File: src/rtl/fifo_wr_ingress_pkg.sv
// Shared types and helpers for the async FIFO write side: skid states and
// gray/binary pointer conversion.
package fifo_pkg;

   localparam int ADD_WIDTH_DEF = 3;
   localparam int DEPTH         = 2 ** ADD_WIDTH_DEF;

   // Wide enough for any pointer width; callers zero-extend and truncate.
   localparam int GRY_MAX_W = 32;
   typedef logic [GRY_MAX_W-1:0] gry_word_t;

   typedef enum logic [1:0] {
      EMPTY = 2'd0,
      ONE   = 2'd1,
      TWO   = 2'd2
   } skid_state_t;

   function automatic gry_word_t bin2gry(input gry_word_t b);
      return b ^ (b >> 1);
   endfunction

   function automatic gry_word_t gray2bin(input gry_word_t g);
      gry_word_t b;
      b[GRY_MAX_W-1] = g[GRY_MAX_W-1];
      for (int i = GRY_MAX_W - 2; i >= 0; i--) begin
         b[i] = b[i+1] ^ g[i];
      end
      return b;
   endfunction

endpackage

File: src/rtl/fifo_wr_ingress_if.sv
// Stream, pointer and status bundle between the write-side environment and
// fifo_wr_ingress.
interface fifo_wr_ingress_if
   import fifo_pkg::*;
#(
   parameter int DATA_WIDTH = 8,
   parameter int ADD_WIDTH  = ADD_WIDTH_DEF
);
   logic                  s_valid;
   logic [DATA_WIDTH-1:0] s_data;
   logic                  s_ready;
   logic [ADD_WIDTH:0]    rd_ptr_gry;
   logic [ADD_WIDTH:0]    rd_gry_sync;
   logic [ADD_WIDTH:0]    wr_ptr_bin_gry;
   logic                  fifo_full;
   logic                  wr_en;
   logic [DATA_WIDTH-1:0] wr_data;
   logic [ADD_WIDTH:0]    wr_level;
   logic                  almost_full;

   modport master (
      output s_valid, s_data, rd_ptr_gry, wr_ptr_bin_gry, fifo_full,
      input  s_ready, rd_gry_sync, wr_en, wr_data, wr_level, almost_full
   );

   modport slave (
      input  s_valid, s_data, rd_ptr_gry, wr_ptr_bin_gry, fifo_full,
      output s_ready, rd_gry_sync, wr_en, wr_data, wr_level, almost_full
   );
endinterface

File: src/rtl/fifo_wr_ingress_gry_sync.sv
// N-stage flop synchronizer for a gray-coded pointer; no logic between stages.
module fifo_gry_sync #(
   parameter int WIDTH  = 4,
   parameter int STAGES = 2
) (
   input  logic             i_clk,
   input  logic             i_rst_n,
   input  logic [WIDTH-1:0] i_d,
   output logic [WIDTH-1:0] o_q
);
   logic [WIDTH-1:0] r_sync     [STAGES];
   logic [WIDTH-1:0] w_stage_in [STAGES];

   assign w_stage_in[0] = i_d;

   generate
      for (genvar gi = 1; gi < STAGES; gi++) begin : g_chain
         assign w_stage_in[gi] = r_sync[gi-1];
      end
   endgenerate

   always_ff @(posedge i_clk or negedge i_rst_n) begin
      if (!i_rst_n) begin
         for (int i = 0; i < STAGES; i++) begin
            r_sync[i] <= '0;
         end
      end else begin
         r_sync <= w_stage_in;
      end
   end

   assign o_q = r_sync[STAGES-1];
endmodule

File: src/rtl/fifo_wr_ingress.sv
// Write-domain front end of the async FIFO: 2-entry skid buffer feeding the RAM
// write port, rd-pointer synchronizer, and registered fill level / almost_full.
module fifo_wr_ingress
   import fifo_pkg::*;
#(
   parameter int DATA_WIDTH  = 8,
   parameter int ADD_WIDTH   = ADD_WIDTH_DEF,
   parameter int AF_THRESH   = 6,
   parameter int SYNC_STAGES = 2
) (
   input logic              wr_clk,
   input logic              wr_rst,
   fifo_wr_ingress_if.slave bus
);
   localparam int PTR_W = ADD_WIDTH + 1;
   localparam logic [PTR_W-1:0] AF_LVL = PTR_W'(AF_THRESH);

   skid_state_t           r_state;
   logic [DATA_WIDTH-1:0] r_main;
   logic [DATA_WIDTH-1:0] r_skid;
   logic [PTR_W-1:0]      r_level;
   logic                  r_af;

   logic                  w_accept;
   logic                  w_pop;
   logic [PTR_W-1:0]      w_wr_bin;
   logic [PTR_W-1:0]      w_rd_bin;
   logic [PTR_W-1:0]      w_level_next;

   // Handshake outputs come from the state register only, so fifo_full never
   // reaches s_ready combinationally.
   assign bus.s_ready = (r_state != TWO);
   assign bus.wr_en   = (r_state != EMPTY);
   assign bus.wr_data = r_main;

   assign w_accept = bus.s_valid & bus.s_ready;
   assign w_pop    = bus.wr_en & ~bus.fifo_full;

   always_ff @(posedge wr_clk or negedge wr_rst) begin
      if (!wr_rst) begin
         r_state <= EMPTY;
         r_main  <= '0;
         r_skid  <= '0;
      end else begin
         case (r_state)
            EMPTY: begin
               if (w_accept) begin
                  r_state <= ONE;
                  r_main  <= bus.s_data;
               end
            end
            ONE: begin
               if (w_accept && w_pop) begin
                  r_main <= bus.s_data;
               end else if (w_accept) begin
                  r_state <= TWO;
                  r_skid  <= bus.s_data;
               end else if (w_pop) begin
                  r_state <= EMPTY;
               end
            end
            TWO: begin
               if (w_pop) begin
                  r_state <= ONE;
                  r_main  <= r_skid;
               end
            end
            default: r_state <= EMPTY;
         endcase
      end
   end

   fifo_gry_sync #(
      .WIDTH  (PTR_W),
      .STAGES (SYNC_STAGES)
   ) u_rd_sync (
      .i_clk   (wr_clk),
      .i_rst_n (wr_rst),
      .i_d     (bus.rd_ptr_gry),
      .o_q     (bus.rd_gry_sync)
   );

   // Modulo subtraction on ADD_WIDTH+1 bits absorbs pointer wrap-around.
   assign w_wr_bin     = PTR_W'(gray2bin(gry_word_t'(bus.wr_ptr_bin_gry)));
   assign w_rd_bin     = PTR_W'(gray2bin(gry_word_t'(bus.rd_gry_sync)));
   assign w_level_next = w_wr_bin - w_rd_bin;

   always_ff @(posedge wr_clk or negedge wr_rst) begin
      if (!wr_rst) begin
         r_level <= '0;
         r_af    <= 1'b0;
      end else begin
         r_level <= w_level_next;
         r_af    <= (w_level_next >= AF_LVL);
      end
   end

   assign bus.wr_level    = r_level;
   assign bus.almost_full = r_af;
endmodule
File: src/flat_wrapper.sv
// flat-port wrapper written by rule: the top's interface ports become plain ports
module fifo_wr_ingress_flat import fifo_pkg::*;
#(
   parameter int DATA_WIDTH  = 8,
   parameter int ADD_WIDTH   = ADD_WIDTH_DEF,
   parameter int AF_THRESH   = 6,
   parameter int SYNC_STAGES = 2
)
  (wr_clk, wr_rst, bus_s_valid, bus_s_data, bus_rd_ptr_gry, bus_wr_ptr_bin_gry, bus_fifo_full, bus_s_ready, bus_rd_gry_sync, bus_wr_en, bus_wr_data, bus_wr_level, bus_almost_full);
  fifo_wr_ingress_if #(.DATA_WIDTH(DATA_WIDTH), .ADD_WIDTH(ADD_WIDTH)) bus_i ();
  input logic wr_clk;
  input logic wr_rst;
  input wire logic [$bits(bus_i.s_valid)-1:0] bus_s_valid;
  input wire logic [$bits(bus_i.s_data)-1:0] bus_s_data;
  input wire logic [$bits(bus_i.rd_ptr_gry)-1:0] bus_rd_ptr_gry;
  input wire logic [$bits(bus_i.wr_ptr_bin_gry)-1:0] bus_wr_ptr_bin_gry;
  input wire logic [$bits(bus_i.fifo_full)-1:0] bus_fifo_full;
  output wire logic [$bits(bus_i.s_ready)-1:0] bus_s_ready;
  output wire logic [$bits(bus_i.rd_gry_sync)-1:0] bus_rd_gry_sync;
  output wire logic [$bits(bus_i.wr_en)-1:0] bus_wr_en;
  output wire logic [$bits(bus_i.wr_data)-1:0] bus_wr_data;
  output wire logic [$bits(bus_i.wr_level)-1:0] bus_wr_level;
  output wire logic [$bits(bus_i.almost_full)-1:0] bus_almost_full;
  assign bus_i.s_valid = bus_s_valid;
  assign bus_i.s_data = bus_s_data;
  assign bus_i.rd_ptr_gry = bus_rd_ptr_gry;
  assign bus_i.wr_ptr_bin_gry = bus_wr_ptr_bin_gry;
  assign bus_i.fifo_full = bus_fifo_full;
  assign bus_s_ready = bus_i.s_ready;
  assign bus_rd_gry_sync = bus_i.rd_gry_sync;
  assign bus_wr_en = bus_i.wr_en;
  assign bus_wr_data = bus_i.wr_data;
  assign bus_wr_level = bus_i.wr_level;
  assign bus_almost_full = bus_i.almost_full;
  fifo_wr_ingress #(.DATA_WIDTH(DATA_WIDTH), .ADD_WIDTH(ADD_WIDTH), .AF_THRESH(AF_THRESH), .SYNC_STAGES(SYNC_STAGES)) u_core (.wr_clk(wr_clk), .wr_rst(wr_rst), .bus(bus_i));
endmodule
File: config.mk
export PLATFORM = ihp-sg13g2
export DESIGN_NAME = fifo_wr_ingress_flat
export DESIGN_NICKNAME = d
export VERILOG_FILES = /design/src/rtl/fifo_wr_ingress_pkg.sv /design/src/rtl/fifo_wr_ingress_if.sv /design/src/rtl/fifo_wr_ingress_gry_sync.sv /design/src/rtl/fifo_wr_ingress.sv /design/src/flat_wrapper.sv
export SDC_FILE = /design/constraint.sdc
export NUM_CORES = 1
export LEC_CHECK = 0
export ABC_AREA = 1
export BUFFER_PORTS_ARGS = -buffer_cell sg13g2_buf_2
export CAP_MARGIN = 20
export CORE_UTILIZATION = 40
export CTS_BUF_LIST = sg13g2_buf_8 sg13g2_buf_16
export DETAILED_ROUTE_END_ITERATION = 10
export GPL_TIMING_DRIVEN = 0
export HOLD_SLACK_MARGIN = 0.08
export PLACE_DENSITY = 0.73
export SLEW_MARGIN = 20
export SYNTH_ARGS = -nofsm -noshare
export SYNTH_HDL_FRONTEND = slang
export SYNTH_SLANG_ARGS = --single-unit
File: constraint.sdc
create_clock -name wr_clk -period 1.3 [get_ports wr_clk]
set_clock_uncertainty 0.1 [all_clocks]
set_input_delay 0.13 -clock wr_clk [delete_from_list [all_inputs] [get_ports wr_clk]]
set_output_delay 0.13 -clock wr_clk [all_outputs]
set_load 0.01 [all_outputs]
* After elaboration in Yosys (flattened, before gate mapping)
Index checks and enable logic that the tools add are counted.
Storage, ports and cells: output and inout port bits 19, memory bits (writable) 0, memories kept 0, register bits after elaboration 31, logic and storage cells 44, bits in read-only memories 0, bits in latches 0
Operators by class: $add $sub $neg 1, equality and inequality tests 8, $mul 0, shift-type cells 0, div/mod/pow operators 0, muxes and demuxes 10, reduce and logical (&&, ||, !) cells 7, order comparisons 1, bitwise gates (word level) 10
Operators by type and width (count):
- two-way mux 8 bit | 3
- one-hot mux 8 bit (3 select lines) | 1
- two-way mux 2 bit | 5
- AND reduction 4 bit | 2
- != test 2 x 1 -> 1 bit, second input constant | 3
- one-hot mux 2 bit (3 select lines) | 1
- XOR 1 bit | 6
- greater-or-equal comparator 4 x 3 -> 1 bit, second input constant | 1
- != test 2 bit, second input constant | 2
- subtractor 4 bit | 1
- != test 3 x 1 -> 1 bit, second input constant | 1
- AND reduction 3 bit | 1
- nonzero test 3 bit | 1
- bitwise AND 1 bit | 2
- == test 2 x 1 -> 1 bit, second input constant | 1
- == test 2 bit, second input constant | 1
- logical NOT 2 bit | 1
- NOT 1 bit | 2
- nonzero test 2 bit | 1
- logical AND 1 bit | 1

* Longest topological paths before layout
Gate-level depths: netlist of run 1.
depth after elaboration 6, depth in mapped cells 14, mapped depth without buffers 14

* Hierarchy
A second synthesis of run 1 with hierarchy kept.
Second synthesis, totals: cell total of the unflattened synthesis 156, area, all modules 2580.1 sq um
Modules (own cells, without submodules):
- fifo_wr_ingress | area each 2159.1 sq um, cells an instance 144, times used 1
- fifo_gry_sync | area each 420.9 sq um, cells an instance 12, times used 1

* Least setup slack after synthesis of run 1
No wires, ideal clock.
kind reg2reg, from register u_core.u_rd_sync.r_sync (netlist bit u_core.u_rd_sync.o_q[3]), to register u_core.r_af, in the netlist u_core.bus.almost_full, clock period less this slack 1083 ps, cell stages (with the launch flop) 12, path buffers 0, required time 1079 ps, arrival time 862 ps, setup slack 217 ps, path through dfrbpq_1 -> inv_1 -> nand2_2 -> nand3_1 -> nand2_2 -> xnor2_1 -> nand2_2 -> nand2_2 -> nand2_2 -> nand2_1 -> nand2_1 -> nand3_1
Between the ends: word-level cells in the longest chain between the ends 5
Ends and longest elaborated chain:
- from (decl) | line fifo_wr_ingress_gry_sync.sv:11 | logic [WIDTH-1:0] r_sync [STAGES];
- from (signal assigned) | line fifo_wr_ingress_gry_sync.sv:28 | r_sync <= w_stage_in;
- XOR 1 bit (3 in series) | line fifo_wr_ingress_pkg.sv:26 | b[i] = b[i+1] ^ g[i];
- subtractor 4 bit (*) | line fifo_wr_ingress.sv:86 | assign w_level_next = w_wr_bin - w_rd_bin;
- greater-or-equal comparator 4 x 3 -> 1 bit (*) | line fifo_wr_ingress.sv:94 | r_af <= (w_level_next >= AF_LVL);
- to (signal assigned) | line fifo_wr_ingress.sv:94
- to (decl) | line fifo_wr_ingress.sv:22 | logic r_af;
Mark *: on every way between the ends. The rest lies on a longest branch, timed or not. A chain may end at the register's enable or synchronous reset.

* Final worst setup path of run 1
from register u_core.r_state[1], to output bus_s_ready
Between the ends: word-level cells in the longest chain between the ends 1
Ends and longest elaborated chain:
- from (decl) | line fifo_wr_ingress.sv:18 | skid_state_t r_state;
- from (signal assigned) | line fifo_wr_ingress.sv:41 | r_state <= EMPTY;
- from (signal assigned) | line fifo_wr_ingress.sv:48 | r_state <= ONE;
- from (signal assigned) | line fifo_wr_ingress.sv:56 | r_state <= TWO;
- != test 2 bit | line fifo_wr_ingress.sv:32 | assign bus.s_ready = (r_state != TWO);
- to (decl) | line flat_wrapper.sv:18 | output wire logic [$bits(bus_i.s_ready)-1:0] bus_s_ready;
Every way passes these cells.

==> impl_metrics.py, run 1 <==
metrics = {
    "status": {
        "outcome": "complete, no violations",
    },
    "global_routing": {
        "grt_overflow_total": 0,
        "grt_start_max_net_pins": 9,
        "grt_use_total_pct": 4.80,
        "grt_first_pass_wirelength_mm": 7.17,
        "grt_pass1_vias": 1231,
        "antenna_found_initial": 0,
    },
    "synthesis": {
        "yosys_register_bits": 31,
        "synth_area_leader_cell": "dfrbpq_1",
        "synthTopCellsByArea": "dfrbpq_1 (58%), nand2_2 (6.3%), a21oi_1 (5.6%), nor2_1 (5.0%), nand2_1 (4.7%)",
        "synth_nets": 180,
        "syn_inst": 160,
        "yosys.area.top_type_share_pct": 58.3,
        "ys_warn_count": 1,
        "yosys.cell_types.count": 18,
        "synth.yosys.seq_area_share_pct": 58.3,
        "syn_avg_cell_area_sq_um": 16.3,
        "synth_area_sq_um": 2610,
    },
    "sta": {
        "rsz0062_at_grt": "no",
        "max_freq_ghz": 0.835,
        "worst_pin_slew_ns": 0.232,
        "finalSetupTns_ns": 0,
        "hold_ws_ns": 0.0902,
        "period_minus_slack_ns": 1.20,
        "finalHoldViolCount": 0,
        "setup_violations": 0,
        "final_max_slew_viol_count": 0,
        "relSlewSlack_pct": 90.8,
        "fin_crit_sh_pct": 92.1,
        "fin_ws_ns": 0.103,
        "drv_fanout": 0,
    },
    "floorplanning": {
        "die_h_um": 116,
        "tap_cells": 0,
        "pin_count": 39,
        "core-area_sq_um": 6060,
        "start_util_pct": 43.0,
        "fp-row-count": 20,
        "die_x_um": 116,
        "die_area_sq_um": 13400,
    },
    "critical_path": {
        "r2r-start": "u_core.r_state[1]$_DFFE_PN0P_",
        "cpPeakStageDelay_ns": 0.20,
        "critPathMaxFanout": 8,
        "ff2ff_path_depth": 9,
        "slowest_stage": "dfrbpq_1",
        "reg2reg_slack_ns": 0.12,
        "crit_arrival_ns": 0.97,
        "crit_end": "bus_s_ready",
        "cp-end-kind": "output port",
        "crit_path_start": "u_core.r_state[1]$_DFFE_PN0P_",
        "timing.rr.end": "u_core.bus.wr_data[5]$_DFFE_PN0P_",
        "path_class": "register to output port",
        "worstPathCellList": "inv_1 > nor2_2 > buf_8 > buf_1 > buf_8 > inv_1 > buf_2",
        "critPathLaunchType": "register",
        "required_ns": 1.07,
    },
    "detailed_routing": {
        "dr.pass1.iters": 4,
        "ant_nets": 0,
        "drt-vias-per-instance": 4.95,
        "metal2_length_mm": 2.56,
        "drcViolationCount": 0,
        "first_iter_violations": 32,
        "num_vias": 1153,
        "avgRoutedWirePerCell_um": 18.8,
        "wl_metal4_um": 18,
        "wl_metal3_mm": 1.80,
        "routed_wl_mm": 4.39,
        "routed.top_layer": "Metal4",
    },
    "final_layout": {
        "ff_latch_area_sq_um": 1520,
        "nets": 254,
        "num_antenna_cells": 0,
        "nFillCells": 335,
        "drive_above_1_share_pct": 30.9,
        "multi_input_area_sq_um": 909,
        "area_delta_synth_final_pct": 35.1,
        "layout.cells.non_filler": 233,
    },
    "worst_hold_path": {
        "hold_path.class": "register to register",
    },
    "placement": {
        "gp_congestion": 0.491,
        "io_buffer_count": 38,
        "dp_cells": 206,
        "place_hpwl_mm": 3.42,
        "pre_cts_ws_ns": -0.124,
    },
    "flow_run": {
        "max-cap-violations": 0,
    },
    "clock_network": {
        "cts_root_buffer": "buf_8",
        "htreeDepth": 3,
        "cts.clk_slew.worst_paths_ns": 0.02,
        "cts_buffers": 9,
        "cts_tree": "done",
        "clkSinkCount": 31,
        "clock_latency_ns": 0.16,
        "cts_buffer_depth": 2,
    },
    "power_and_ir_drop": {
        "ir_drop_mv": 6.85,
        "total_power_mw": 3.17,
        "leakagePower_nw": 184,
        "p_per_area_nw_per_um2": 900,
    },
}
## how the worst min path moves through the flow
stage                                                 endpoint                                  from  cells after the start  slack (ns)
after global routing         u_core.u_rd_sync.o_q[3]$_DFF_PN0_  u_core.u_rd_sync.r_sync[7]$_DFF_PN0_                      0        0.09
after global placement       u_core.u_rd_sync.o_q[1]$_DFF_PN0_  u_core.u_rd_sync.r_sync[5]$_DFF_PN0_                      0        0.08
after CTS                    u_core.u_rd_sync.o_q[1]$_DFF_PN0_  u_core.u_rd_sync.r_sync[5]$_DFF_PN0_                      0        0.09
after detailed placement     u_core.u_rd_sync.o_q[1]$_DFF_PN0_  u_core.u_rd_sync.r_sync[5]$_DFF_PN0_                      0        0.08
after floorplan           u_core.u_rd_sync.r_sync[4]$_DFF_PN0_                     bus_rd_ptr_gry[0]                      0        0.06
final                        u_core.u_rd_sync.o_q[1]$_DFF_PN0_  u_core.u_rd_sync.r_sync[5]$_DFF_PN0_                      0        0.09
## cell families after synthesis
| group | count (synthesis) | share of synthesized area [%] |
|---|---|---|
| flip-flops | 31 | 58.3 |
| buffers and inverters | 29 | 6.82 |
| AND/OR/NAND/NOR | 67 | 22.2 |
| AO/OA/AOI/OAI | 28 | 9.89 |
| XOR/XNOR | 5 | 2.79 |
## area by class of cell
cell class | instances | share of cell area, %
flip-flops and latches | 31 | 43.2
clock inverters | 1 | 0.155
inverters | 21 | 3.35
multi-input cells | 100 | 25.8
plain buffers | 8 | 1.70
repair buffers | 63 | 19.7
clock buffers | 9 | 6.03
## per-stage QoR
| step | utilization [%] | area [sq um] |
|---|---|---|
| after floorplan | - | 2610 |
| after global placement | 48.7 | 2950 |
| after detailed placement | 49.6 | 3010 |
| after CTS | 57.3 | 3470 |
| after global routing | 58.1 | 3520 |
| final | 58.1 | 3520 |
## where the power goes
group | internal, mW | switching, mW | total, mW
sequential | 1.67 | 0.0697 | 1.74
clock | 0.508 | 0.246 | 0.754
combinational | 0.312 | 0.358 | 0.670
total | 2.49 | 0.674 | 3.17
## critical path, delay by kind of cell (launching register included)
kind,cells,cell delay (ns)
flops,1,0.20
buf+inv,6,0.51
simple gates,1,0.09
## Yosys cell counts (all sizes together)
cell type	count
a21o	1
a21oi	16
and2	1
buf	8
dfrbpq	31
inv	21
nand2	32
nand2b	4
nand3	11
nor2	19
o21ai	11
xnor2	3
xor2	2
## flip-flops by register name, indices dropped and copies added, names as in the netlist
signal,cells
u_core.bus.wr_data,8
u_core.r_skid,8
u_core.bus.wr_level,4
u_core.u_rd_sync.o_q,4
u_core.u_rd_sync.r_sync,4
u_core.r_state,2
u_core.bus.almost_full,1
## timing repair
item                                   4_1_cts  5_1_grt
hold buffers                                14        0
setup endpoints to repair                    7       10
gates resized for setup                      4        6
pin swaps                                    1        3
setup buffers                                1        2
endpoints found under the hold margin       14        0
## placed cells by master, fill, tap and decap left out, drive strengths merged
cell,instances
o21ai,11
dlygate4sd3,14
and2,1
a21oi,16
buf,66
nand2,32
nand2b,4
dfrbpq,31
nand3,11
nor2,19
xnor2,3
xor2,2
a21o,1
inv,22
## routing by layer
metal | up-vias | track usage, %
Metal1 | 668 | -
Metal4 | 0 | 0
Metal5 | - | 0
Metal3 | 8 | 7.46
Metal2 | 477 | 12.4
Note: power is estimated with default switching activity, not from simulation.
==> run 2, diff against run 1 <==
Settings changed: CORE_UTILIZATION 40 to 53, PLACE_DENSITY 0.73 to 0.9, REMOVE_ABC_BUFFERS set to 1, SYNTH_HIERARCHICAL set to 1.
==> run 2 against run 1 <==
  * Sequential share of layout area is 1.4 points higher
  * Sequential cell count unchanged
  * Via count up 1.8%
  * Clock power barely moved
  * Global-route usage rose by 1.6 points
  * Synthesized cell count decreased by 2.5%
  * Final cell count down 4.7%
  * First-iteration DRC count increased by 22%
==> impl_metrics.py, run 2 <==
metrics = {
    "worst_hold_path": {
        "whs_path_depth": 0,
        "hold_path.class": "register to register",
        "hold_start": "u_core/u_rd_sync/r_sync[4]$_DFF_PN0_",
        "hold_end": "u_core/u_rd_sync/o_q[0]$_DFF_PN0_",
    },
    "synthesis": {
        "yosys.cell_types.count": 17,
        "synthTopCellsByArea": "dfrbpq_1 (59%), nand2_2 (7.6%), nand2_1 (5.3%), o21ai_1 (5.3%), a21oi_1 (4.2%)",
        "synth_area_leader_cell": "dfrbpq_1",
        "synth_common_cells": "dfrbpq_1 (31), nand2_1 (19), inv_1 (18), nand2_2 (18), o21ai_1 (15)",
        "ys_warn_count": 5,
        "yosys_register_bits": 31,
        "synthFlopType": "dfrbpq_1",
        "syn_avg_cell_area_sq_um": 16.5,
        "syn_inst": 156,
        "synth.yosys.seq_area_share_pct": 58.9,
        "yosys.area.top_type_share_pct": 58.9,
        "synth_area_sq_um": 2580,
        "yosysMostFrequentCell": "dfrbpq_1",
    },
    "sta": {
        "finalHoldViolCount": 0,
        "drv_fanout": 0,
        "relSlewSlack_pct": 91.1,
        "setup_violations": 0,
        "period_minus_slack_ns": 1.20,
        "final_max_slew_viol_count": 0,
        "fin_crit_sh_pct": 92.5,
        "max_freq_ghz": 0.832,
        "worst_pin_slew_ns": 0.224,
    },
    "clock_network": {
        "htreeDepth": 3,
        "cts_tree": "done",
        "clkSinkCount": 31,
        "cts_buffer_depth": 2,
        "cts_buffers": 9,
        "clock_latency_ns": 0.16,
        "cts.clk_slew.worst_paths_ns": 0.02,
        "cts_root_buffer": "buf_8",
    },
    "critical_path": {
        "worstPathCellList": "inv_1 > nand2_2 > buf_4 > o21ai_1 > nand2_2 > buf_4 > buf_2 > o21ai_1",
        "timing.rr.end": "u_core/bus.wr_data[3]$_DFFE_PN0P_",
        "r2r-start": "u_core/r_state[0]$_DFFE_PN0P_",
        "critPathLaunchType": "register",
        "required_ns": 1.23,
        "cp_top_family": "buffers and inverters",
        "crit_arrival_ns": 1.13,
        "crit_buf_inv": 4,
        "ff2ff_path_depth": 8,
        "critPathMaxFanout": 8,
        "reg2reg_slack_ns": 0.1,
        "path_class": "register to register",
        "cpPeakStageDelay_ns": 0.18,
        "slowest_stage": "dfrbpq_1",
        "cp-end-kind": "register",
    },
    "floorplanning": {
        "die_h_um": 105,
        "die_x_um": 105,
        "start_util_pct": 54.9,
        "fp-row-count": 18,
        "die_area_sq_um": 11000,
        "tap_cells": 0,
        "core-area_sq_um": 4700,
        "pin_count": 39,
    },
    "final_layout": {
        "final_common_cell": "buf_2",
        "ff_latch_area_sq_um": 1520,
        "layout.cells.non_filler": 222,
        "final_cell_mix": "buf_2 (40), dfrbpq_1 (31), inv_1 (19), nand2_1 (19), nand2_2 (18)",
        "multi_input_area_sq_um": 889,
        "nFillCells": 213,
        "num_antenna_cells": 0,
        "area_delta_synth_final_pct": 32.1,
        "nets": 243,
        "drive_above_1_share_pct": 32.4,
        "stdcell_area_sq_um": 3410,
    },
    "global_routing": {
        "grt_start_max_net_pins": 9,
        "grt_use_total_pct": 6.40,
        "grt_pass1_vias": 1153,
        "grt_first_pass_wirelength_mm": 7.38,
        "antenna_found_initial": 0,
        "grt_overflow_total": 0,
    },
    "placement": {
        "place_hpwl_mm": 3.42,
        "dp_cells": 198,
        "place_area_sq_um": 2950,
        "gp_congestion": 0.491,
        "io_buffer_count": 38,
    },
    "power_and_ir_drop": {
        "leakagePower_nw": 109,
        "ir_drop_mv": 6.59,
        "p_per_area_nw_per_um2": 811,
        "total_power_mw": 2.76,
    },
    "flow_run": {
        "max-cap-violations": 0,
    },
    "status": {
        "outcome": "complete, no violations",
    },
    "detailed_routing": {
        "avgRoutedWirePerCell_um": 20.3,
        "first_iter_violations": 39,
        "dr.pass1.iters": 4,
        "num_vias": 1174,
        "routed_wl_mm": 4.51,
        "ant_nets": 0,
        "drcViolationCount": 0,
        "drt-vias-per-instance": 5.29,
    },
}
run 2: worst max-delay path by stage:
stage / start / to / slack (ns) / depth (start not counted)
6_report: u_core/r_state[0]$_DFFE_PN0P_ / u_core/bus.wr_data[3]$_DFFE_PN0P_ / 0.1 / 8
5_1_grt: u_core/r_state[0]$_DFFE_PN0P_ / u_core/bus.wr_data[3]$_DFFE_PN0P_ / -0.006 / 8
4_1_cts: u_core/r_state[0]$_DFFE_PN0P_ / u_core/bus.wr_data[3]$_DFFE_PN0P_ / 0.02 / 8
3_5_place_dp: u_core/r_state[0]$_DFFE_PN0P_ / u_core/bus.wr_data[3]$_DFFE_PN0P_ / -0.23 / 9
3_3_place_gp: u_core/r_state[0]$_DFFE_PN0P_ / u_core/bus.wr_data[3]$_DFFE_PN0P_ / 0.09 / 5
2_1_floorplan: u_core/u_rd_sync/o_q[3]$_DFF_PN0_ / u_core/bus.almost_full$_DFF_PN0_ / 0.19 / 11
run 2: logic make-up after synthesis:
family | synth area share (%)
compound gates | 9.49
buf+inv | 6.68
simple gates | 22.2
flops | 58.9
xor+xnor | 2.81
run 2: timing repair:
action,CTS,global route
hold endpoints to repair,16,0
pin swaps,1,3
setup buffers,0,2
endpoints found under the setup margin,8,9
hold buffers,13,0
gates resized for setup,5,1
run 2: where the power goes:
group	switching [mW]	total (mW)	internal, mW
logic	0.226	0.422	0.195
clock network	0.244	0.752	0.508
registers	0.0518	1.59	1.54
total	0.522	2.76	2.24
run 2: stage by stage:
step                      util, %  worst slack [ns]  hold WS (ns)  setup TNS (ns)
final                        72.5            0.0976        0.0909               0
after CTS                    72.1            0.0216        0.0877               0
after global routing         72.5          -0.00576        0.0926        -0.00576
after floorplan                 -             0.186        0.0622               0
after global placement       60.9            0.0949        0.0840               0
after detailed placement     62.8            -0.231        0.0842          -0.997
run 2: area by class of cell:
| cell class | instances | share of cell area (%) |
|---|---|---|
| Clock buffer | 9 | 6.23 |
| Clock inverter | 1 | 0.160 |
| Inverter | 20 | 3.30 |
| Multi-Input combinational cell | 97 | 26.1 |
| Sequential cell | 31 | 44.6 |
| Timing Repair Buffer | 64 | 19.6 |
run 2: worst reg2reg max path, stage delays in order, from the launching register on:
cell and delay, ns:
dfrbpq_1 0.18, inv_1 0.06, nand2_2 0.07, buf_4 0.11, o21ai_1 0.11, nand2_2 0.09, buf_4 0.11, buf_2 0.12
o21ai_1 0.12
run 2: metal layers:
| layer | part of all wire [%] | global-route usage (%) | vias up | wire (um) |
|---|---|---|---|---|
| Metal1 | - | - | 644 | - |
| Metal2 | 59 | 19.1 | 490 | 2660 |
| Metal3 | 36 | 8.02 | 40 | 1610 |
| Metal4 | 5.4 | 0 | 0 | 242 |
| Metal5 | 0 | 0 | - | 0 |
==> run 3, diff against run 2 <==
Settings changed: RECOVER_POWER set to 100, SETUP_SLACK_MARGIN set to 0.1.
==> run 3 against run 2 <==
  * Die area stayed put
  * Sequential share of layout area is 1.1 points lower
  * Combinational power is 0.9% higher
  * Non-clock buffer count is 11 higher
  * Global-route usage hardly changed
  * Final cell count is 5.0% higher
  * Setup slack better by 0.026 ns
  * Clock-buffer cell count stayed put
  * Critical endpoint unchanged
  * Largest cell class unchanged
  * Largest power group unchanged
==> impl_metrics.py, run 3 (same netlist as run 2, synthesis figures left out) <==
metrics = {
    "status": {
        "outcome": "complete, no violations",
    },
    "detailed_routing": {
        "first_iter_violations": 52,
        "drcViolationCount": 0,
        "routed_wl_mm": 4.66,
        "avgRoutedWirePerCell_um": 20.0,
        "ant_nets": 0,
        "dr.pass1.iters": 4,
        "drt-vias-per-instance": 5.19,
        "num_vias": 1209,
    },
    "global_routing": {
        "grt_overflow_total": 0,
        "grt_pass1_vias": 1163,
        "gr-usage-metal3_pct": 7.95,
        "grt_start_max_net_pins": 9,
        "use_metal4_pct": 0.0449,
        "grt_first_pass_wirelength_mm": 7.39,
        "busiest_layer": "Metal2",
        "antenna_found_initial": 0,
        "grt_util_metal2_pct": 19.2,
        "grt_use_total_pct": 6.43,
    },
    "sta": {
        "relSlewSlack_pct": 91.0,
        "worst_pin_slew_ns": 0.225,
        "drv_fanout": 0,
        "setup_violations": 0,
        "finalHoldViolCount": 0,
        "final_max_slew_viol_count": 0,
        "period_minus_slack_ns": 1.18,
        "rsz0062_at_grt": "yes",
        "max_freq_ghz": 0.850,
        "hold_ws_ns": 0.0909,
        "fin_crit_sh_pct": 90.5,
    },
    "floorplanning": {
        "die_x_um": 105,
        "pin_count": 39,
        "fp-row-count": 18,
        "tap_cells": 0,
        "start_util_pct": 54.9,
        "core-area_sq_um": 4700,
        "die_area_sq_um": 11000,
        "die_h_um": 105,
    },
    "final_layout": {
        "nFillCells": 220,
        "nets": 254,
        "final_common_cell": "buf_1",
        "final_cell_mix": "buf_1 (37), dfrbpq_1 (29), buf_2 (21)",
        "area_delta_synth_final_pct": 35.7,
        "num_antenna_cells": 0,
        "fin_util_pct": 74.4,
        "drive_above_1_share_pct": 25.3,
    },
    "clock_network": {
        "cts_tree": "done",
        "cts_root_buffer": "buf_8",
        "clkSinkCount": 31,
        "clock_latency_ns": 0.16,
        "cts_buffer_depth": 2,
        "htreeDepth": 3,
        "cts.clk_slew.worst_paths_ns": 0.02,
        "cts_buffers": 9,
    },
    "power_and_ir_drop": {
        "ir_drop_mv": 6.61,
        "leakagePower_nw": 102,
        "total_power_mw": 2.77,
        "p_per_area_nw_per_um2": 791,
    },
    "critical_path": {
        "ff2ff_path_depth": 9,
        "path_class": "register to register",
        "critPathLaunchType": "register",
        "critPathMaxFanout": 8,
        "cp-end-kind": "register",
        "crit_arrival_ns": 1.10,
        "required_ns": 1.22,
    },
    "placement": {
        "gp_congestion": 0.491,
        "io_buffer_count": 38,
        "place_hpwl_mm": 3.42,
    },
    "worst_hold_path": {
        "whs_path_depth": 0,
        "hold_path.class": "register to register",
    },
    "flow_run": {
        "max-cap-violations": 0,
    },
}
## run 3: cell count changes in the layout (fill, tap and decap cells not counted), sizes merged
cell	delta
buf	+11
## run 3: path summary, 6_finish.rpt
| check | from | end | slack [ns] |
|---|---|---|---|
| setup / recovery | u_core/r_state[0]$_DFFE_PN0P_ | u_core/bus.wr_data[3]$_DFFE_PN0P_ | 0.12 |
| hold / removal | u_core/u_rd_sync/r_sync[4]$_DFF_PN0_ | u_core/u_rd_sync/o_q[0]$_DFF_PN0_ | 0.09 |
| setup reg to reg | u_core/r_state[0]$_DFFE_PN0P_ | u_core/bus.wr_data[3]$_DFFE_PN0P_ | 0.12 |
| hold reg to reg | u_core/u_rd_sync/r_sync[4]$_DFF_PN0_ | u_core/u_rd_sync/o_q[0]$_DFF_PN0_ | 0.09 |
| max in group asynchronous | wr_rst | u_core/u_rd_sync/o_q[2]$_DFF_PN0_ | 0.41 |
| min in group asynchronous | wr_rst | u_core/r_state[1]$_DFFE_PN0P_ | 0.15 |
## run 3: cell type report
cell class | instances | area, sq um | share of cell area, %
Clock buffer | 9 | 212 | 6.07
Inverter | 20 | 118 | 3.37
Sequential cell | 31 | 1520 | 43.5
Clock inverter | 1 | 5.44 | 0.156
Timing Repair Buffer | 75 | 757 | 21.6
Multi-Input combinational cell | 97 | 885 | 25.3
## run 3: per-stage QoR
stage          TNS [ns]  instance area, sq um  setup WS (ns)  std cells
2_1_floorplan         0                  2520          0.186        148
3_3_place_gp          0                  2860         0.0949        186
3_5_place_dp     -0.997                  2950         -0.231        198
4_1_cts               0                  3430         0.0861        222
5_1_grt               0                  3500         0.0345        233
6_report              0                  3500          0.123        233
## run 3: what timing repair did
| action | in CTS | in global routing |
|---|---|---|
| setup buffers | 1 | 11 |
| pin swaps | 3 | 9 |
| endpoints found under the setup margin | 9 | 12 |
| gates resized for setup | 10 | 13 |
| hold buffers | 13 | 0 |
| hold endpoints to repair | 16 | 0 |
## run 3: worst max-delay path: stages, from the launching register on
cell      delay, ns
dfrbpq_1       0.18
inv_2          0.04
nand2_2        0.05
buf_8          0.08
buf_8          0.08
o21ai_1        0.08
nand2_1        0.08
buf_1          0.12
buf_8          0.10
o21ai_1        0.12
## run 3: report_power, final
part,internal [mW],switching (mW)
sequential,1.54,0.0527
combinational,0.193,0.233
clock,0.508,0.245
## run 3: routing by layer
metal / part of all wire [%] / routed length, um / vias to the layer above
Metal4: 5.8 / 269 / 0
Metal3: 35 / 1620 / 53
Metal2: 59 / 2770 / 491
Metal5: 0 / 0 / -
Metal1: - / - / 665
